===== config.mk =====
export PLATFORM = asap7
export DESIGN_NAME = execute_stage_mc
export DESIGN_NICKNAME = d
export VERILOG_FILES = /design/src/rtl/execute_stage_mc.sv
export SDC_FILE = /design/constraint.sdc
export NUM_CORES = 1
export LEC_CHECK = 0
export BUFFER_PORTS_ARGS = -buffer_cell BUFx2_ASAP7_75t_R
export CAP_MARGIN = 5
export CORE_MARGIN = 1.2
export CORE_UTILIZATION = 35
export CORNER = BC
export DETAILED_ROUTE_END_ITERATION = 8
export GPL_TIMING_DRIVEN = 0
export PLACE_DENSITY = 0.56
export SLEW_MARGIN = 20
export SYNTH_ARGS = -nofsm -noshare
export SYNTH_HDL_FRONTEND = slang
export SYNTH_SLANG_ARGS = --single-unit

===== constraint.sdc =====
# times in ps, capacitances in fF
create_clock -name clk -period 1340 [get_ports clk]
set_input_delay 335 -clock clk [delete_from_list [all_inputs] [get_ports clk]]
set_output_delay 335 -clock clk [all_outputs]
set_load 0.5 [all_outputs]

===== src/rtl/execute_stage_mc.sv =====
// EX stage: forwarding/ALU-src/RegDst muxes, ALU, EX/MEM register, optional W-cycle shift-add multiplier.
// Build option: define EXEC_MUL_EN to include the multiplier FSM; otherwise busy=0 and mul_e is ignored.
module execute_stage_mc #(
    parameter int DATA_WIDTH     = 32,
    parameter int REG_ADDR_WIDTH = 5,
    parameter int FWD_SEL_WIDTH  = 2,
    parameter int ALU_CTRL_WIDTH = 3
) (
    input  logic                      clk,
    input  logic                      rst,
    input  logic                      valid_e,
    input  logic [DATA_WIDTH-1:0]     rd1_e,
    input  logic [DATA_WIDTH-1:0]     rd2_e,
    input  logic [DATA_WIDTH-1:0]     result_w,
    input  logic [DATA_WIDTH-1:0]     alu_out_m,
    input  logic [DATA_WIDTH-1:0]     sign_ext_e,
    input  logic [REG_ADDR_WIDTH-1:0] rt_e,
    input  logic [REG_ADDR_WIDTH-1:0] rd_e,
    input  logic                      alu_src_e,
    input  logic                      reg_dst_e,
    input  logic                      reg_write_e,
    input  logic                      mul_e,
    input  logic [FWD_SEL_WIDTH-1:0]  fwd_a_e,
    input  logic [FWD_SEL_WIDTH-1:0]  fwd_b_e,
    input  logic [ALU_CTRL_WIDTH-1:0] alu_ctrl_e,
    output logic                      busy,
    output logic                      valid_m,
    output logic                      reg_write_m,
    output logic [DATA_WIDTH-1:0]     alu_result_m,
    output logic [DATA_WIDTH-1:0]     write_data_m,
    output logic [REG_ADDR_WIDTH-1:0] write_reg_m
);
    localparam logic [FWD_SEL_WIDTH-1:0]  FWD_REG = FWD_SEL_WIDTH'(0);
    localparam logic [FWD_SEL_WIDTH-1:0]  FWD_WB  = FWD_SEL_WIDTH'(1);
    localparam logic [FWD_SEL_WIDTH-1:0]  FWD_MEM = FWD_SEL_WIDTH'(2);
    localparam logic [ALU_CTRL_WIDTH-1:0] ALU_AND = ALU_CTRL_WIDTH'(0);
    localparam logic [ALU_CTRL_WIDTH-1:0] ALU_OR  = ALU_CTRL_WIDTH'(1);
    localparam logic [ALU_CTRL_WIDTH-1:0] ALU_ADD = ALU_CTRL_WIDTH'(2);
    localparam logic [ALU_CTRL_WIDTH-1:0] ALU_XOR = ALU_CTRL_WIDTH'(3);
    localparam logic [ALU_CTRL_WIDTH-1:0] ALU_NOR = ALU_CTRL_WIDTH'(4);
    localparam logic [ALU_CTRL_WIDTH-1:0] ALU_SUB = ALU_CTRL_WIDTH'(6);
    localparam logic [ALU_CTRL_WIDTH-1:0] ALU_SLT = ALU_CTRL_WIDTH'(7);

    logic [DATA_WIDTH-1:0]     src_a, src_b, write_data, alu_res;
    logic [REG_ADDR_WIDTH-1:0] dest;

    always_comb begin
        case (fwd_a_e)
            FWD_REG: src_a = rd1_e;
            FWD_WB:  src_a = result_w;
            FWD_MEM: src_a = alu_out_m;
            default: src_a = '0;
        endcase
        case (fwd_b_e)
            FWD_REG: write_data = rd2_e;
            FWD_WB:  write_data = result_w;
            FWD_MEM: write_data = alu_out_m;
            default: write_data = '0;
        endcase
        src_b = alu_src_e ? sign_ext_e : write_data;
        dest  = reg_dst_e ? rd_e : rt_e;
    end

    always_comb begin
        case (alu_ctrl_e)
            ALU_AND: alu_res = src_a & src_b;
            ALU_OR:  alu_res = src_a | src_b;
            ALU_ADD: alu_res = src_a + src_b;
            ALU_XOR: alu_res = src_a ^ src_b;
            ALU_NOR: alu_res = ~(src_a | src_b);
            ALU_SUB: alu_res = src_a - src_b;
            ALU_SLT: alu_res = {{(DATA_WIDTH-1){1'b0}}, ($signed(src_a) < $signed(src_b))};
            default: alu_res = '0;
        endcase
    end

    logic                      valid_m_q, valid_m_d;
    logic                      reg_write_m_q, reg_write_m_d;
    logic [DATA_WIDTH-1:0]     alu_result_m_q, alu_result_m_d;
    logic [DATA_WIDTH-1:0]     write_data_m_q, write_data_m_d;
    logic [REG_ADDR_WIDTH-1:0] write_reg_m_q, write_reg_m_d;

`ifdef EXEC_MUL_EN
    localparam int CW = $clog2(DATA_WIDTH);
    localparam logic [CW-1:0] CNT_LAST = CW'(DATA_WIDTH - 1);

    typedef enum logic {S_IDLE, S_MUL} state_t;
    state_t                    state_q, state_d;
    logic                      busy_q, busy_d;
    logic [DATA_WIDTH-1:0]     mcand_q, mcand_d, mplier_q, mplier_d, acc_q, acc_d;
    logic [CW-1:0]             cnt_q, cnt_d;
    logic [REG_ADDR_WIDTH-1:0] mul_dst_q, mul_dst_d;
    logic                      mul_rw_q, mul_rw_d;
    logic [DATA_WIDTH-1:0]     acc_next;

    assign acc_next = acc_q + (mplier_q[0] ? mcand_q : '0);

    always_comb begin
        state_d        = state_q;
        busy_d         = busy_q;
        mcand_d        = mcand_q;
        mplier_d       = mplier_q;
        acc_d          = acc_q;
        cnt_d          = cnt_q;
        mul_dst_d      = mul_dst_q;
        mul_rw_d       = mul_rw_q;
        valid_m_d      = 1'b0;
        reg_write_m_d  = 1'b0;
        alu_result_m_d = '0;
        write_data_m_d = '0;
        write_reg_m_d  = '0;
        case (state_q)
            S_IDLE: begin
                if (valid_e && mul_e) begin
                    state_d   = S_MUL;
                    busy_d    = 1'b1;
                    mcand_d   = src_a;
                    mplier_d  = src_b;
                    acc_d     = '0;
                    cnt_d     = '0;
                    mul_dst_d = dest;
                    mul_rw_d  = reg_write_e;
                end else if (valid_e) begin
                    valid_m_d      = 1'b1;
                    reg_write_m_d  = reg_write_e;
                    alu_result_m_d = alu_res;
                    write_data_m_d = write_data;
                    write_reg_m_d  = dest;
                end
            end
            S_MUL: begin
                acc_d    = acc_next;
                mcand_d  = mcand_q << 1;
                mplier_d = mplier_q >> 1;
                cnt_d    = cnt_q + 1'b1;
                // Final iteration writes the product straight into EX/MEM.
                if (cnt_q == CNT_LAST) begin
                    state_d        = S_IDLE;
                    busy_d         = 1'b0;
                    valid_m_d      = 1'b1;
                    reg_write_m_d  = mul_rw_q;
                    alu_result_m_d = acc_next;
                    write_reg_m_d  = mul_dst_q;
                end
            end
            default: state_d = S_IDLE;
        endcase
    end

    always_ff @(posedge clk) begin
        if (rst) begin
            state_q   <= S_IDLE;
            busy_q    <= 1'b0;
            mcand_q   <= '0;
            mplier_q  <= '0;
            acc_q     <= '0;
            cnt_q     <= '0;
            mul_dst_q <= '0;
            mul_rw_q  <= 1'b0;
        end else begin
            state_q   <= state_d;
            busy_q    <= busy_d;
            mcand_q   <= mcand_d;
            mplier_q  <= mplier_d;
            acc_q     <= acc_d;
            cnt_q     <= cnt_d;
            mul_dst_q <= mul_dst_d;
            mul_rw_q  <= mul_rw_d;
        end
    end

    assign busy = busy_q;
`else
    logic unused_mul;
    assign unused_mul = mul_e;

    always_comb begin
        valid_m_d      = valid_e;
        reg_write_m_d  = valid_e & reg_write_e;
        alu_result_m_d = valid_e ? alu_res    : '0;
        write_data_m_d = valid_e ? write_data : '0;
        write_reg_m_d  = valid_e ? dest       : '0;
    end

    assign busy = 1'b0;
`endif

    always_ff @(posedge clk) begin
        if (rst) begin
            valid_m_q      <= 1'b0;
            reg_write_m_q  <= 1'b0;
            alu_result_m_q <= '0;
            write_data_m_q <= '0;
            write_reg_m_q  <= '0;
        end else begin
            valid_m_q      <= valid_m_d;
            reg_write_m_q  <= reg_write_m_d;
            alu_result_m_q <= alu_result_m_d;
            write_data_m_q <= write_data_m_d;
            write_reg_m_q  <= write_reg_m_d;
        end
    end

    assign valid_m      = valid_m_q;
    assign reg_write_m  = reg_write_m_q;
    assign alu_result_m = alu_result_m_q;
    assign write_data_m = write_data_m_q;
    assign write_reg_m  = write_reg_m_q;
endmodule


===== asap7_excerpts/config.mk =====
# Some lines of asap7/config.mk
# The design's config.mk overrides what is set with ?=.
export DONT_USE_CELLS          = *x1p*_ASAP7* *xp*_ASAP7*
export DONT_USE_CELLS          += SDF* ICG*
export IO_PLACER_H             ?= M4
export IO_PLACER_V             ?= M5
export PLACE_DENSITY ?= 0.60
export MIN_ROUTING_LAYER       ?= M2
export MIN_CLK_ROUTING_LAYER   ?= M4
export MAX_ROUTING_LAYER       ?= M7

===== asap7_excerpts/tech.lef =====
# Some lines of asap7/lef/asap7_tech_1x_201209.lef
LAYER M1
  TYPE ROUTING ;
  DIRECTION VERTICAL ;
  PITCH 0.036 ;
  WIDTH 0.018 ;
END M1
LAYER M2
  TYPE ROUTING ;
  DIRECTION HORIZONTAL ;
  WIDTH 0.018 ;
  PITCH 0.045 0.036 ;
END M2
LAYER M3
  TYPE ROUTING ;
  DIRECTION VERTICAL ;
  PITCH 0.036 ;
  WIDTH 0.018 ;
END M3
LAYER M4
  TYPE ROUTING ;
  DIRECTION HORIZONTAL ;
  PITCH 0.048 ;
  WIDTH 0.024 ;
END M4
LAYER M5
  TYPE ROUTING ;
  DIRECTION VERTICAL ;
  PITCH 0.048 ;
  WIDTH 0.024 ;
END M5
LAYER M6
  TYPE ROUTING ;
  DIRECTION HORIZONTAL ;
  PITCH 0.064 ;
  WIDTH 0.032 ;
END M6
LAYER M7
  TYPE ROUTING ;
  DIRECTION VERTICAL ;
  PITCH 0.064 ;
  WIDTH 0.032 ;
  TYPE ROUTING ;
  DIRECTION VERTICAL ;
END M7
# Some lines of asap7/lef/asap7sc7p5t_28_R_1x_220121a.lef
SITE asap7sc7p5t
  CLASS CORE ;
  SIZE 0.054 BY 0.270 ;
END asap7sc7p5t

===== asap7_excerpts/setRC.tcl =====
# Some lines of asap7/setRC.tcl
# kohm/um and fF/um, for estimates until the routed wires are extracted.
set_layer_rc -layer M2 -resistance 4.62311E-02 -capacitance 1.84542E-01
set_layer_rc -layer M3 -resistance 3.63251E-02 -capacitance 1.53955E-01
set_layer_rc -layer M4 -resistance 2.03083E-02 -capacitance 1.89434E-01
set_layer_rc -layer M5 -resistance 1.93005E-02 -capacitance 1.71593E-01
set_layer_rc -layer M6 -resistance 1.18619E-02 -capacitance 1.76146E-01
set_layer_rc -layer M7 -resistance 1.25311E-02 -capacitance 1.47030E-01
set_wire_rc -signal -resistance 3.23151E-02 -capacitance 1.73323E-01
set_wire_rc -clock -resistance 5.13971E-02 -capacitance 1.44549E-01

===== asap7_excerpts/cells.lib =====
/* Excerpt of the cell library that the flow read, with its values unchanged. Cells: for some kinds
   of gate, the type with the most total area after synthesis (run 1). It also covers part of the
   worst setup path after synthesis (run 1). Delay tables are given for some arcs of that path, cut
   to the rows and columns near its slews and loads. Of an arc's conditions, only those that set its
   delay on the path are kept. The other tables are samples, cut to their first index points. Units
   and nominal conditions, the same in each file, are given once. Everything else is left out. */
/* asap7/lib/NLDM/asap7sc7p5t_AO_RVT_FF_nldm_211120.lib.gz */
library (asap7sc7p5t_AO_RVT_FF_nldm_211120) {
  delay_model : table_lookup;
  capacitive_load_unit (1,ff);
  leakage_power_unit : "1pW";
  time_unit : "1ps";
  voltage_unit : "1V";
  nom_temperature : 0;
  nom_voltage : 0.77;
  operating_conditions (PVT_0P77V_0C) {
    process : 1;
    temperature : 0;
    voltage : 0.77;
  }
  lu_table_template (delay_template_7x7_x1) {
    variable_1 : input_net_transition;
    variable_2 : total_output_net_capacitance;
  }
  cell (AO21x1_ASAP7_75t_R) {
    area : 0.08748;
    leakage_power () {
      value : 82.0151;
    }
    pin (Y) {
      direction : output;
      function : "(A1 * A2) + (B)";
    }
    pin (A1) {
      direction : input;
      capacitance : 0.620008;
    }
    pin (A2) {
      direction : input;
      capacitance : 0.634173;
    }
    pin (B) {
      direction : input;
      capacitance : 0.634463;
    }
  }
  cell (AO32x1_ASAP7_75t_R) {
    area : 0.11664;
    pin (Y) {
      direction : output;
      function : "(A1 * A2 * A3) + (B1 * B2)";
      timing () {
        related_pin : "B1";
        timing_sense : positive_unate;
        timing_type : combinational;
        when : "(A1 * A2 * !A3 * B2)";
        cell_rise (delay_template_7x7_x1) {
          index_1 ("10, 20");
          index_2 ("0.72, 1.44");
          values ( \
            "18.3232, 21.0975", \
            "20.9916, 23.7609" \
          );
        }
      }
    }
    pin (A1) {
      direction : input;
      capacitance : 0.555933;
    }
    pin (A2) {
      direction : input;
      capacitance : 0.469737;
    }
    pin (A3) {
      direction : input;
      capacitance : 0.517448;
    }
    pin (B1) {
      direction : input;
      capacitance : 0.485909;
    }
    pin (B2) {
      direction : input;
      capacitance : 0.443089;
    }
  }
}
/* asap7/lib/NLDM/asap7sc7p5t_INVBUF_RVT_FF_nldm_220122.lib.gz */
library (asap7sc7p5t_INVBUF_RVT_FF_nldm_211120) {
  lu_table_template (delay_template_7x7_x1) {
    variable_1 : input_net_transition;
    variable_2 : total_output_net_capacitance;
  }
  cell (BUFx3_ASAP7_75t_R) {
    area : 0.08748;
    pin (Y) {
      direction : output;
      function : "A";
      timing () {
        related_pin : "A";
        timing_sense : positive_unate;
        timing_type : combinational;
        cell_fall (delay_template_7x7_x1) {
          index_1 ("5, 10");
          index_2 ("5.76, 11.52");
          values ( \
            "16.5021, 21.2998", \
            "18.1104, 22.91" \
          );
        }
      }
    }
    pin (A) {
      direction : input;
      capacitance : 0.693513;
    }
  }
}
/* asap7/lib/NLDM/asap7sc7p5t_SIMPLE_RVT_FF_nldm_211120.lib.gz */
library (asap7sc7p5t_SIMPLE_RVT_FF_nldm_250407) {
  lu_table_template (delay_template_7x7) {
    variable_1 : input_net_transition;
    variable_2 : total_output_net_capacitance;
  }
  power_lut_template (power_template_7x7) {
    variable_1 : input_transition_time;
    variable_2 : total_output_net_capacitance;
  }
  cell (AND2x2_ASAP7_75t_R) {
    area : 0.08748;
    cell_leakage_power : 91.3895;
    leakage_power () {
      value : 91.3895;
    }
    pin (Y) {
      direction : output;
      function : "(A * B)";
      internal_power () {
        related_pin : "B";
        rise_power (power_template_7x7) {
          index_1 ("5, 10, 20");
          index_2 ("1.44, 2.88, 5.76");
          values ( \
            "0.577474, 0.596758, 0.615319", \
            "0.568742, 0.585598, 0.606037", \
            "0.557753, 0.568179, 0.590072" \
          );
        }
      }
    }
    pin (A) {
      direction : input;
      capacitance : 0.565527;
    }
    pin (B) {
      direction : input;
      capacitance : 0.577011;
    }
  }
  cell (AND3x1_ASAP7_75t_R) {
    area : 0.08748;
    pin (Y) {
      direction : output;
      function : "(A * B * C)";
      timing () {
        related_pin : "C";
        timing_sense : positive_unate;
        timing_type : combinational;
        cell_rise (delay_template_7x7) {
          index_1 ("10, 20, 40");
          index_2 ("0.72, 1.44");
          values ( \
            "17.804, 20.4043", \
            "19.0026, 21.6116", \
            "20.7297, 23.4116" \
          );
        }
      }
    }
    pin (A) {
      direction : input;
      capacitance : 0.653322;
    }
    pin (B) {
      direction : input;
      capacitance : 0.612447;
    }
    pin (C) {
      direction : input;
      capacitance : 0.645417;
    }
  }
  cell (FAx1_ASAP7_75t_R) {
    area : 0.20412;
    pin (CON) {
      direction : output;
      function : "(!A * !B) + (!A * !CI) + (!B * !CI)";
    }
    pin (SN) {
      direction : output;
      function : "(A * B * !CI) + (A * !B * CI) + (!A * B * CI) + (!A * !B * !CI)";
      timing () {
        related_pin : "CON";
        timing_sense : negative_unate;
        timing_type : combinational_fall;
        when : "(A * B * !CI)";
        cell_fall (delay_template_7x7) {
          index_1 ("20, 40");
          index_2 ("0.72, 1.44");
          values ( \
            "10.9948, 13.9784", \
            "13.8285, 17.8343" \
          );
        }
      }
    }
    pin (A) {
      direction : input;
      capacitance : 2.04328;
    }
    pin (B) {
      direction : input;
      capacitance : 2.24198;
    }
    pin (CI) {
      direction : input;
      capacitance : 1.65129;
    }
  }
  cell (MAJx2_ASAP7_75t_R) {
    area : 0.13122;
    cell_leakage_power : 132.383;
    leakage_power () {
      value : 132.383;
    }
    pin (Y) {
      direction : output;
      function : "(A * B) + (A * C) + (B * C)";
    }
    pin (A) {
      direction : input;
      capacitance : 0.660089;
    }
    pin (B) {
      direction : input;
      capacitance : 1.2507;
    }
    pin (C) {
      direction : input;
      capacitance : 1.07706;
    }
  }
  cell (XNOR2x2_ASAP7_75t_R) {
    area : 0.16038;
    cell_leakage_power : 154.365;
    leakage_power () {
      value : 154.365;
    }
    pin (Y) {
      direction : output;
      function : "(A * B) + (!A * !B)";
      timing () {
        related_pin : "B";
        timing_sense : non_unate;
        timing_type : combinational;
        cell_rise (delay_template_7x7) {
          index_1 ("10, 20");
          index_2 ("2.88, 5.76");
          values ( \
            "24.0141, 28.081", \
            "26.647, 30.717" \
          );
        }
      }
    }
    pin (A) {
      direction : input;
      capacitance : 1.08224;
    }
    pin (B) {
      direction : input;
      capacitance : 1.01434;
    }
  }
}
/* asap7/lib/NLDM/asap7sc7p5t_SEQ_RVT_FF_nldm_220123.lib */
library (asap7sc7p5t_SEQ_RVT_FF_nldm_220123) {
  power_lut_template (passive_power_template_7x1) {
    variable_1 : input_transition_time;
  }
  cell (DFFHQNx1_ASAP7_75t_R) {
    area : 0.2916;
    leakage_power () {
      value : 150.698;
    }
    pin (QN) {
      direction : output;
      function : "IQN";
    }
    pin (CLK) {
      direction : input;
      capacitance : 0.52201;
      internal_power () {
        when : "(!D * !QN)";
        fall_power (passive_power_template_7x1) {
          index_1 ("5, 10, 20");
          values ( \
            "0.729938, 0.724046, 0.718802" \
          );
        }
      }
    }
    pin (D) {
      direction : input;
      capacitance : 0.62135;
    }
    ff (IQN,IQNN) {
      clocked_on : "CLK";
      next_state : "!D";
    }
  }
}

======== Word-level counts from Yosys, hierarchy flattened ========
Index checks and enable logic that the tools add are counted.
storage, ports and cells
  register bits ........................... 71
  latch bits .............................. 0
  memory bits (writable) .................. 0
  bits in read-only memories .............. 0
  input bits .............................. 184
  output and inout port bits .............. 72
  logic and storage cells ................. 33
  memories kept ........................... 0
operators by class
  add/sub/neg operators ................... 2
  $mul .................................... 0
  div/mod/pow operators ................... 0
  magnitude comparators ................... 1
  eq/ne operators ......................... 10
  shift operators ......................... 0
  multiplexer cells ....................... 5
  bitwise gates (word level) .............. 6
  reduce and logical (&&, ||, !) cells .... 4
operator list
  kind                                           count
  case mux 32 bit (7 select lines)               1
  case mux 32 bit (3 select lines)               2
  adder 32 bit                                   1
  AND 32 bit                                     1
  < comparator 32 bit                            1
  two-way mux 32 bit                             1
  inverter 32 bit                                1
  bitwise OR 32 bit                              1
  subtractor 32 bit                              1
  XOR 32 bit                                     1
  == test 3 bit, second input constant           3
  == test 3 x 2 -> 1 bit, second input constant  2
  two-way mux 5 bit                              1
  == test 2 x 1 -> 1 bit, second input constant  2
  == test 2 bit, second input constant           2
  zero test 2 bit                                2
  == test 3 x 1 -> 1 bit, second input constant  1
  zero test 3 bit                                1
  OR reduction 2 bit                             1
  AND 1 bit                                      1
  inverter 1 bit                                 1

======== Logic depth before layout (Yosys ltp) ========
Gate-level depths: netlist (run 1).
  word-level depth ........................ 6
  mapped depth ............................ 18
  mapped depth without buffers ............ 15

======== Worst setup path before layout (run 1) ========
OpenSTA, ideal clock, no wires.
  path kind ............................... input to register
  start point ............................. input alu_src_e
  end point ............................... register alu_result_m_q[31] (netlist: alu_result_m[31])
  library setup time ...................... 7.3 ps
  arrival time ............................ 690.8 ps
  data required time ...................... 1,332.7 ps
  setup slack ............................. 641.9 ps
  cell stages on the path ................. 17
  path buffers ............................ 3
  cell sequence ........................... BUFx6f BUFx2 OR4x1 OA211x2 BUFx3 XNOR2x2 AND4x1 AND3x1 AO32x1 OA21x2 AO21x1 AND4x1 NOR2x1 FAx1 AO21x1 AO22x1 AO22x2
on the way
  cells in the longest elaborated chain, start to end .. 4
  elaborated cells on any way between the ends .. 8
  classes of those cells .................. 2 x add/sub; 2 x mux; 4 x bitwise
RTL lines
  element                                                                    RTL line  RTL
  start, declared                                                            19        input logic alu_src_e,
  two-way mux 32 bit *                                                       60        src_b = alu_src_e ? sign_ext_e : write_data;
  parallel branches: the longest is 2 deep, another holds subtractor 32 bit  -
  case mux 32 bit (7 select lines) *                                         65        case (alu_ctrl_e)
  end signal, assigned                                                       198       alu_result_m_q <= alu_result_m_d;
  end, declared                                                              79        logic [DATA_WIDTH-1:0] alu_result_m_q, alu_result_m_d;
Mark *: on every way between the ends.
A chain may end at the register's enable or synchronous reset.

======== Worst setup path in the final report (run 1) ========
  start point ............................. input fwd_b_e[1]
  end point ............................... register alu_result_m_q[28] (netlist: alu_result_m[28])
on the way
  cells in the longest elaborated chain, start to end .. 6
  elaborated cells on any way between the ends .. 12
  classes of those cells .................. 2 x add/sub; 2 x eq/ne; 3 x mux; 4 x bitwise; 1 x reduce/logical
RTL lines
  element                                                                    RTL line  RTL
  start, declared                                                            24        input logic [FWD_SEL_WIDTH-1:0] fwd_b_e,
  == test 2 bit (tied with other cells)                                      54        case (fwd_b_e)
  case mux 32 bit (3 select lines) *                                         54
  two-way mux 32 bit *                                                       60
  parallel branches: the longest is 2 deep, another holds subtractor 32 bit  -
  case mux 32 bit (7 select lines) *                                         65
Marks and branches as above.

======== The excerpt's cells in the synthesized netlist (run 1) ========
cells by type
  cell              count  area (um^2)
  DFFHQNx1          71     20.704
  AND2x2            206    18.021
  AO21x1            130    11.372
  XNOR2x2           55     8.821
  MAJx2             58     7.611
  AO32x1            27     3.149
  AND3x1            32     2.799
  BUFx3             22     1.925
  FAx1              3      0.612
  other types (42)  784    77.099
  total             1,388  152.113

======== Slew, load and delay along the worst setup path after synthesis (run 1) ========
OpenSTA, ideal clock, no wires.
launch
  path kind ............................... input to register
  arrival at the input port ............... 335.0 ps
arc by arc
  cell     timing arc  edges       input slew (ps)  fanout  output load (fF)  cell delay (ps)  output arrival (ps)
  BUFx6f   A->Y        fall->fall  0.0              10      8.67              13.0             348.0
  BUFx2    A->Y        fall->fall  10.7             10      6.52              22.2             370.1
  OR4x1    C->Y        fall->fall  19.1             1       0.44              26.4             396.5
  OA211x2  C->Y        fall->fall  8.4              1       0.69              26.7             423.2
  BUFx3    A->Y        fall->fall  9.4              7       6.70              18.7             441.9
  XNOR2x2  B->Y        fall->rise  14.3             5       3.49              26.0             467.9
  AND4x1   A->Y        rise->rise  15.0             3       1.86              25.8             493.7
  AND3x1   C->Y        rise->rise  17.2             2       1.06              19.9             513.6
  AO32x1   B1->Y       rise->rise  11.3             1       0.61              18.3             531.8
  OA21x2   A1->Y       rise->rise  9.4              4       2.89              19.6             551.4
  AO21x1   A1->Y       rise->rise  12.9             2       2.32              18.4             569.8
  AND4x1   D->Y        rise->rise  16.8             1       1.05              24.2             594.0
  NOR2x1   A->Y        rise->fall  12.9             1       2.04              12.6             606.6
  FAx1     A->CON      fall->rise  15.5             1       1.24              19.5             626.1
  FAx1     CON->SN     rise->fall  32.4             1       0.63              12.3             638.4
  AO21x1   A2->Y       fall->fall  20.3             1       0.45              16.7             655.1
  AO22x1   A2->Y       fall->fall  6.2              1       0.60              17.5             672.6
  AO22x2   B1->Y       fall->fall  7.7              1       0.62              18.2             690.8
end of the path
  arrival time ............................ 690.8 ps
  data required time ...................... 1,332.7 ps
  setup slack ............................. 641.9 ps

==> metrics.md, run 1 <==
| Metric | Value |
|---|---|
| Number of antenna diodes | `0` |
| CP Capture Type | `flop` |
| Post-CTS Setup Bufs | `0` |
| CTS hold repair buffers | `0` |
| Via density | `between 7 and 8` |
| Clock slew at reported path FFs | `between 15 and 20 ps` |
| CTS tree | `done` |
| WL M3 | `2416 um` |
| Chip width | `around 23 um` |
| Pwr Density | `roughly 2200 mW/mm^2` |
| CP Max Fanout | `10` |
| Final ANT Viol Nets | `0` |
| Die Span Y | `between 20 and 25 um` |
| WP data arrival | `758 ps` |
| Maxcap violations | `0` |
| Setup WS post-layout | `between 600 and 700 ps` |
| Worst slew pin tran | `~70 ps` |
| Vias after detailed routing | `14440` |
| Avg WL per Cell | `around 3 um` |
| Synth warn | `1` |
| Initial Util | `a little over a third` |
| # DRC | `0` |
| Register area share after synthesis | `~14%` |
| Top-area cell type share of the netlist area | `approximately 14%` |
| FF+latch count, synth | `71` |
| Most frequent cells after synthesis | `206 x AND2x2, 149 x INVx1, 130 x AO21x1` |
| Clock sink count | `71` |
| Number of fill cells | `2294` |
| Max Clk Rate | `1411 MHz` |
| Most frequent cell after synthesis | `AND2x2` |
| Largest net degree at the start of global routing | `12` |
| Standard-cell row count | `76` |
| Area of the core | `426.6 um^2` |
| Hold Startpoint | `reg_write_e` |
| Final hold violations | `0` |
| GP Congestion | `about 0.64` |
| Post-DP HPWL | `between 4000 and 5000 um` |
| WL final | `about 5400 um` |
| Fin nets | `roughly 1800` |
| Global Route Usage Sum | `between 10% and 20%` |
| Crit start category | `primary input` |
| Placed cell area | `174.9 um^2` |
| Outcome | `finished, final reports clean` |
| Max clock buf depth | `2` |
| Pre-antenna DRT Iters | `4` |
| Setup tns final | `0 ps` |
| Synthesized area per cell | `roughly 0.11 um^2` |
| Gate count of the mapped netlist | `roughly 1400` |
| Placed Cells | `between 1500 and 2000` |
| Die ar. | `about 540 um^2` |
| Final instance area | `between 150 and 200 um^2` |
| Final core utilization | `approximately two fifths` |
| Dominant synthesized flop cell | `DFFHQNx1` |
| Vias in the first global route | `around 13000` |
| H-tree depth | `3` |
| Buffers on Ports | `~250` |
| Finished Layout Cells | `around 1800` |
| Unrepaired setup endpoints after global routing | `no` |
| Area delta synth->final | `16.09%` |
| Syn_nets | `about 1600` |
| DR iter-0 viols | `roughly 310` |
| Final setup viols | `0` |
| Synthesized area | `152.1 um^2` |
| Worst Hold Depth | `2` |
| Fraction of layout cells with a size suffix above 1 | `between 50% and 60%` |
| Synth top area cells | `DFFHQNx1 14%, AND2x2 12%, AO21x1 7.5%` |
| Worst slack, placed | `580.6 ps` |
| # IOs | `around 260` |
| Crit path required time | `between 1000 and 1500 ps` |
| Slew headroom | `around 80%` |
| Wire length on M4 | `roughly 700 um` |
| Hold WC Path Type | `in -> reg` |
| First-pass GRT wire length | `7775 um` |
| DRT M2 WL | `2100 um` |
| Worst VDD drop | `just over 0.0005 V` |
| Post-synth ARST share | `0%` |
| Minimum clock period | `about 710 ps` |
| Post-cts resize count | `0` |
| CTS Root Cell | `BUFx4` |
| Crit path kind | `in -> reg` |
| Cell variety after synth | `51` |
| Synth area leader | `DFFHQNx1` |
| Crit share post-route | `a little over half` |
| Slew Viols, Final | `0` |
| Grt total ovfl | `0` |
| Hold Crit Endpoint | `reg_write_m` |
| Num CTS Buffers | `9` |
| Leak Pwr | `about 120 nW` |
## worst max-delay path, cell delays in order
cell	delay (ps)
BUFx2	19
INVx3	17
BUFx6f	21
BUFx12f	17
AO21x1	17
AOI221x1	22
OR2x2	26
INVx1	23
FAx1	32
OA21x2	22
OA22x2	21
AO221x1	21
BUFx3	18
AO221x1	29
AO21x2	25
AND3x2	18
OA211x2	22
OR3x1	23
AO22x2	20
## through the flow
step	hold slack (ps)	power [W]
after global routing	286.9	0.0004080
final	290.9	0.0003944
after CTS	287.6	0.0003944
after detailed placement	347.8	0.0003369
after global placement	347.6	0.0003360
after floorplan	335.0	0.0002918
## worst max path at each step
stage	cells after the start	start	to	slack, ps
2_1_floorplan	17	alu_src_e	alu_result_m[31]	642
3_3_place_gp	19	fwd_b_e[1]	alu_result_m[28]	584
3_5_place_dp	19	fwd_b_e[1]	alu_result_m[28]	581
4_1_cts	19	fwd_b_e[1]	alu_result_m[28]	642
5_1_grt	19	fwd_b_e[1]	alu_result_m[20]	628
6_report	19	fwd_b_e[1]	alu_result_m[28]	631
## power breakdown
| group | leakage (nW) | internal [W] | total [W] | switching, W |
|---|---|---|---|---|
| Combinational | 104 | 0.000124 | 0.000250 | 0.000126 |
| Sequential | 11.6 | 0.0000851 | 0.0000863 | 0.00000115 |
| Clock | 1.27 | 0.0000272 | 0.0000582 | 0.0000310 |
## cell usage in the layout, fill, tap and decap left out, drive strengths merged, types with 4 or more instances in the layout
master / count
NAND2: 54
AO22: 55
NOR2: 75
OA211: 40
AND2: 207
AO211: 4
OA22: 7
XOR2: 8
OR4: 29
DFFHQN: 71
BUF: 368
MAJ: 58
AO21: 131
XNOR2: 63
NOR3: 4
AOI21: 37
OA21: 52
AND4: 15
OAI21: 17
INV: 154
OAI22: 4
OR2: 27
OR3: 32
AND3: 34
AO221: 29
AOI221: 10
AOI22: 28
AO32: 27
## flip-flops by register name (all words and copies together) (netlist names)
name          flops
write_reg_m       5
alu_result_m     32
valid_m           1
reg_write_m       1
write_data_m     32
## metal layers
| metal | share of wire (%) | GRT usage (%) |
|---|---|---|
| M7 | 0 | 0 |
| M6 | 0 | 0 |
| M5 | 3.6 | 2.720 |
| M4 | 13 | 5.173 |
| M3 | 45 | 22.19 |
| M2 | 39 | 27.51 |
## area by class of cell
type / count / area (um^2) / share of cell area, %
Buffer: 102 / 8.806 / 4.987
Clock inverter: 2 / 0.1458 / 0.08256
Sequential cell: 71 / 20.70 / 11.72
Clock buffer: 14 / 1.531 / 0.8669
Inverter: 152 / 6.707 / 3.798
Multi-Input combinational cell: 1062 / 115.9 / 65.60
Tap cell: 152 / 4.432 / 2.510
Timing Repair Buffer: 252 / 18.37 / 10.40
Tie cell: 1 / 0.04374 / 0.02477
## cells by family (layout without fill, tap and decap cells)
family | Yosys count | count (layout) | share of synthesized area [%]
AND/OR/NAND/NOR | 480 | 480 | 28.43
flip-flops | 71 | 71 | 13.61
buffers and inverters | 254 | 522 | 10.20
AO/OA/AOI/OAI | 450 | 450 | 34.75
adder cells (fa/ha/maj) | 61 | 61 | 5.406
XOR/XNOR | 71 | 71 | 7.582
other | 1 | 1 | 0.02875
Power figures use the tool's default switching activity.
==> run 2: changes to the inputs <==
--- a/config.mk
+++ b/config.mk
@@ -12,7 +12,7 @@
 export CORNER = BC
 export DETAILED_ROUTE_END_ITERATION = 8
 export GPL_TIMING_DRIVEN = 0
-export PLACE_DENSITY = 0.56
+export PLACE_DENSITY = 0.58
 export SLEW_MARGIN = 20
 export SYNTH_ARGS = -nofsm -noshare
 export SYNTH_HDL_FRONTEND = slang
==> constraint.sdc (replaced) <==
# times in ps, capacitances in fF
create_clock -name clk -period 650 [get_ports clk]
set_input_delay 162.5 -clock clk [delete_from_list [all_inputs] [get_ports clk]]
set_output_delay 162.5 -clock clk [all_outputs]
set_load 0.5 [all_outputs]
==> run 2 against run 1 <==
Effect of this change:
- critical path depth shrank 1
- wire length shrank 0.96%
- via count shrank 0.87%
- critical path type unchanged
- combinational power grew 110%
- utilization is the same
- count of clock-buffer cells in the layout is the same
- final area is the same
- sequential power grew 110%
- final cell count is the same
- power grew 110%
- sequential share of layout area is the same
- largest power group unchanged
==> metrics.md, run 2 (synthesis results as in run 1) <==
| Metric | Value |
|---|---|
| Outcome | `finished, final reports clean` |
| Clock share of power | `14.7% (about the same)` |
| Via density | `7.917 (-0.87%)` |
| # DRC | `0 (unchanged)` |
| WL final | `5350 um (-0.96%)` |
| Final core utilization | `41.39% (unchanged)` |
| Clock slew at reported path FFs | `19 ps (about the same)` |
| Post-DP HPWL | `4539 um (-1.1%)` |
| Crit path kind | `in -> reg` |
| Area delta synth->final | `16.09% (unchanged)` |
| Standard-cell row count | `76 (unchanged)` |
| Post-CTS Setup Bufs | `0 (unchanged)` |
| CTS tree | `done` |
| Grt total ovfl | `0 (unchanged)` |
| # IOs | `256 (unchanged)` |
| Final setup viols | `0 (unchanged)` |
| Buffers on Ports | `252 (unchanged)` |
| DR iter-0 viols | `288 (-5.9%)` |
| Setup tns final | `0 ps (unchanged)` |
| Clock sink count | `71 (unchanged)` |
| CTS hold repair buffers | `0 (unchanged)` |
| Leak Pwr | `116.5 nW (unchanged)` |
| Hold Startpoint | `reg_write_e` |
| Most frequent cells in the layout | `320 x BUFx2, 206 x AND2x2, 149 x INVx1` |
| Seq pwr share | `21.9% (about the same)` |
| CP startpoint | `fwd_b_e[1]` |
| Vias in the first global route | `12870 (+0.74%)` |
| Max clock buf depth | `2 (unchanged)` |
| CP Max Fanout | `10 (unchanged)` |
| Internal power | `0.0004869 W (+110%)` |
| Die ar. | `540.4 um^2 (unchanged)` |
| Crit path largest cell delay | `35 ps (+3 ps)` |
| NetSw | `0.0003247 W (+110%)` |
| Crit start category | `primary input` |
| Slew headroom | `79.26% (+1.2 points)` |
| Die Span Y | `23.25 um (unchanged)` |
| Crit path max-delay cell type | `AO221x1` |
| Net Sw Frac | `40.00% (-0.077 points)` |
| CP Cell Sequence | `BUFx2, INVx3, BUFx6f, BUFx12f, AO21x1, AOI221x1, OR2x2, INVx1, FAx1, INVx1, AO221x1, AO211x2, AOI221x1, OAI21x1, AOI221x1, XNOR2x2, AO221x1, AND2x2` |
| GP Congestion | `0.6150 (-3.3%)` |
| Maxcap violations | `0 (unchanged)` |
| Post-cts resize count | `0 (unchanged)` |
| Crit share post-route | `81.59%` |
| Pre-antenna DRT Iters | `4 (unchanged)` |
| First-pass GRT wire length | `7660 um (-1.5%)` |
| Most common cell after layout, fill and taps aside | `BUFx2` |
| Num CTS Buffers | `9 (unchanged)` |
| Chip width | `23.25 um (unchanged)` |
| Worst VDD drop | `0.001177 V (+130%)` |
| Hold WC Path Type | `in -> reg` |
| Fin nets | `1838 (unchanged)` |
| Largest net degree at the start of global routing | `12 (unchanged)` |
| Area of the core | `426.6 um^2 (unchanged)` |
| Most frequent cell on the critical path | `AOI221x1` |
| Slew Viols, Final | `0 (unchanged)` |
| Unrepaired setup endpoints after global routing | `no` |
| Max Clk Rate | `between 1500 and 2000 MHz` |
| CTS Root Cell | `BUFx4` |
| CP Capture Type | `flop` |
| Minimum clock period | `roughly 530 ps` |
| WP data arrival | `573 ps (-185 ps)` |
| Hold Slack | `119.3 ps (-171.6 ps)` |
| Final ANT Viol Nets | `0 (unchanged)` |
| Worst slew pin tran | `66.38 ps (-3.694 ps)` |
| Number of antenna diodes | `0 (unchanged)` |
| Pwr Density | `4597 mW/mm^2 (+110%)` |
| Avg WL per Cell | `2.959 um (-0.96%)` |
| H-tree depth | `3 (unchanged)` |
| Number of fill cells | `2384 (+3.9%)` |
| Crit path required time | `692 ps (-697 ps)` |
| Fraction of layout cells with a size suffix above 1 | `50.97% (unchanged)` |
| Global Route Usage Sum | `11.58% (-0.21 points)` |
| Vias after detailed routing | `14310 (-0.87%)` |
| Combinational share of power | `63.4% (about the same)` |
| Final hold violations | `0 (unchanged)` |
| Initial Util | `35.66% (unchanged)` |
[run 2: cell counts in the layout (fill, tap and decap cells not counted)]
Identical to the previous run, type by type.
[run 2: stage by stage]
stage / power [W] / worst slack [ps] / instance area (um^2) / std cells
2_1_floorplan: 0.0006015 / 124.4 / 152.1 / 1388
6_report: 0.0008117 / 119.7 / 176.6 / 1808
5_1_grt: 0.0008372 / 112.3 / 176.6 / 1808
4_1_cts: 0.0008107 / 130.0 / 176.6 / 1808
3_5_place_dp: 0.0006930 / 70.05 / 174.9 / 1792
3_3_place_gp: 0.0006914 / 70.80 / 174.9 / 1792
[run 2: path summary, 6_finish.rpt]
check | cells past startpoint | to
setup / recovery | 18 | alu_result_m[20]
hold / removal | 2 | reg_write_m
[run 2: routing by layer]
metal / global-route usage, % / wire (um)
M7: 0 / 0
M6: 0 / 0
M5: 2.615 / 184
M4: 4.324 / 654
M3: 22.79 / 2462
M2: 26.59 / 2049
[run 2: final cells by class]
| cell class | instances | area [um^2] | share of cell area [%] |
|---|---|---|---|
| clock inverter | 2 | 0.1458 | 0.08256 |
| inverter | 152 | 6.707 | 3.798 |
| sequential | 71 | 20.70 | 11.72 |
| tap | 152 | 4.432 | 2.510 |
| clock buffer | 14 | 1.531 | 0.8669 |
| tie | 1 | 0.04374 | 0.02477 |
| buffer | 102 | 8.806 | 4.987 |
| timing repair buffer | 252 | 18.37 | 10.40 |
| multi-input combinational | 1062 | 115.9 | 65.60 |
[run 2: power groups by stage]
stage	registers (W)	logic [W]	clock network (W)
after floorplan	0.000184	0.000418	0
after global placement	0.000184	0.000507	0
after detailed placement	0.000184	0.000509	0
after CTS	0.000178	0.000510	0.000123
after global routing	0.000178	0.000531	0.000128
final	0.000178	0.000514	0.000119
[run 2: critical path: cells and delay by family]
kind	cells	cell delay, ps
xor gates and xnor gates	1	28
AOI/OAI and AO/OA	8	196
adders and majority gates	1	25
and+or+nand+nor	2	41
buffers and inverters	6	112
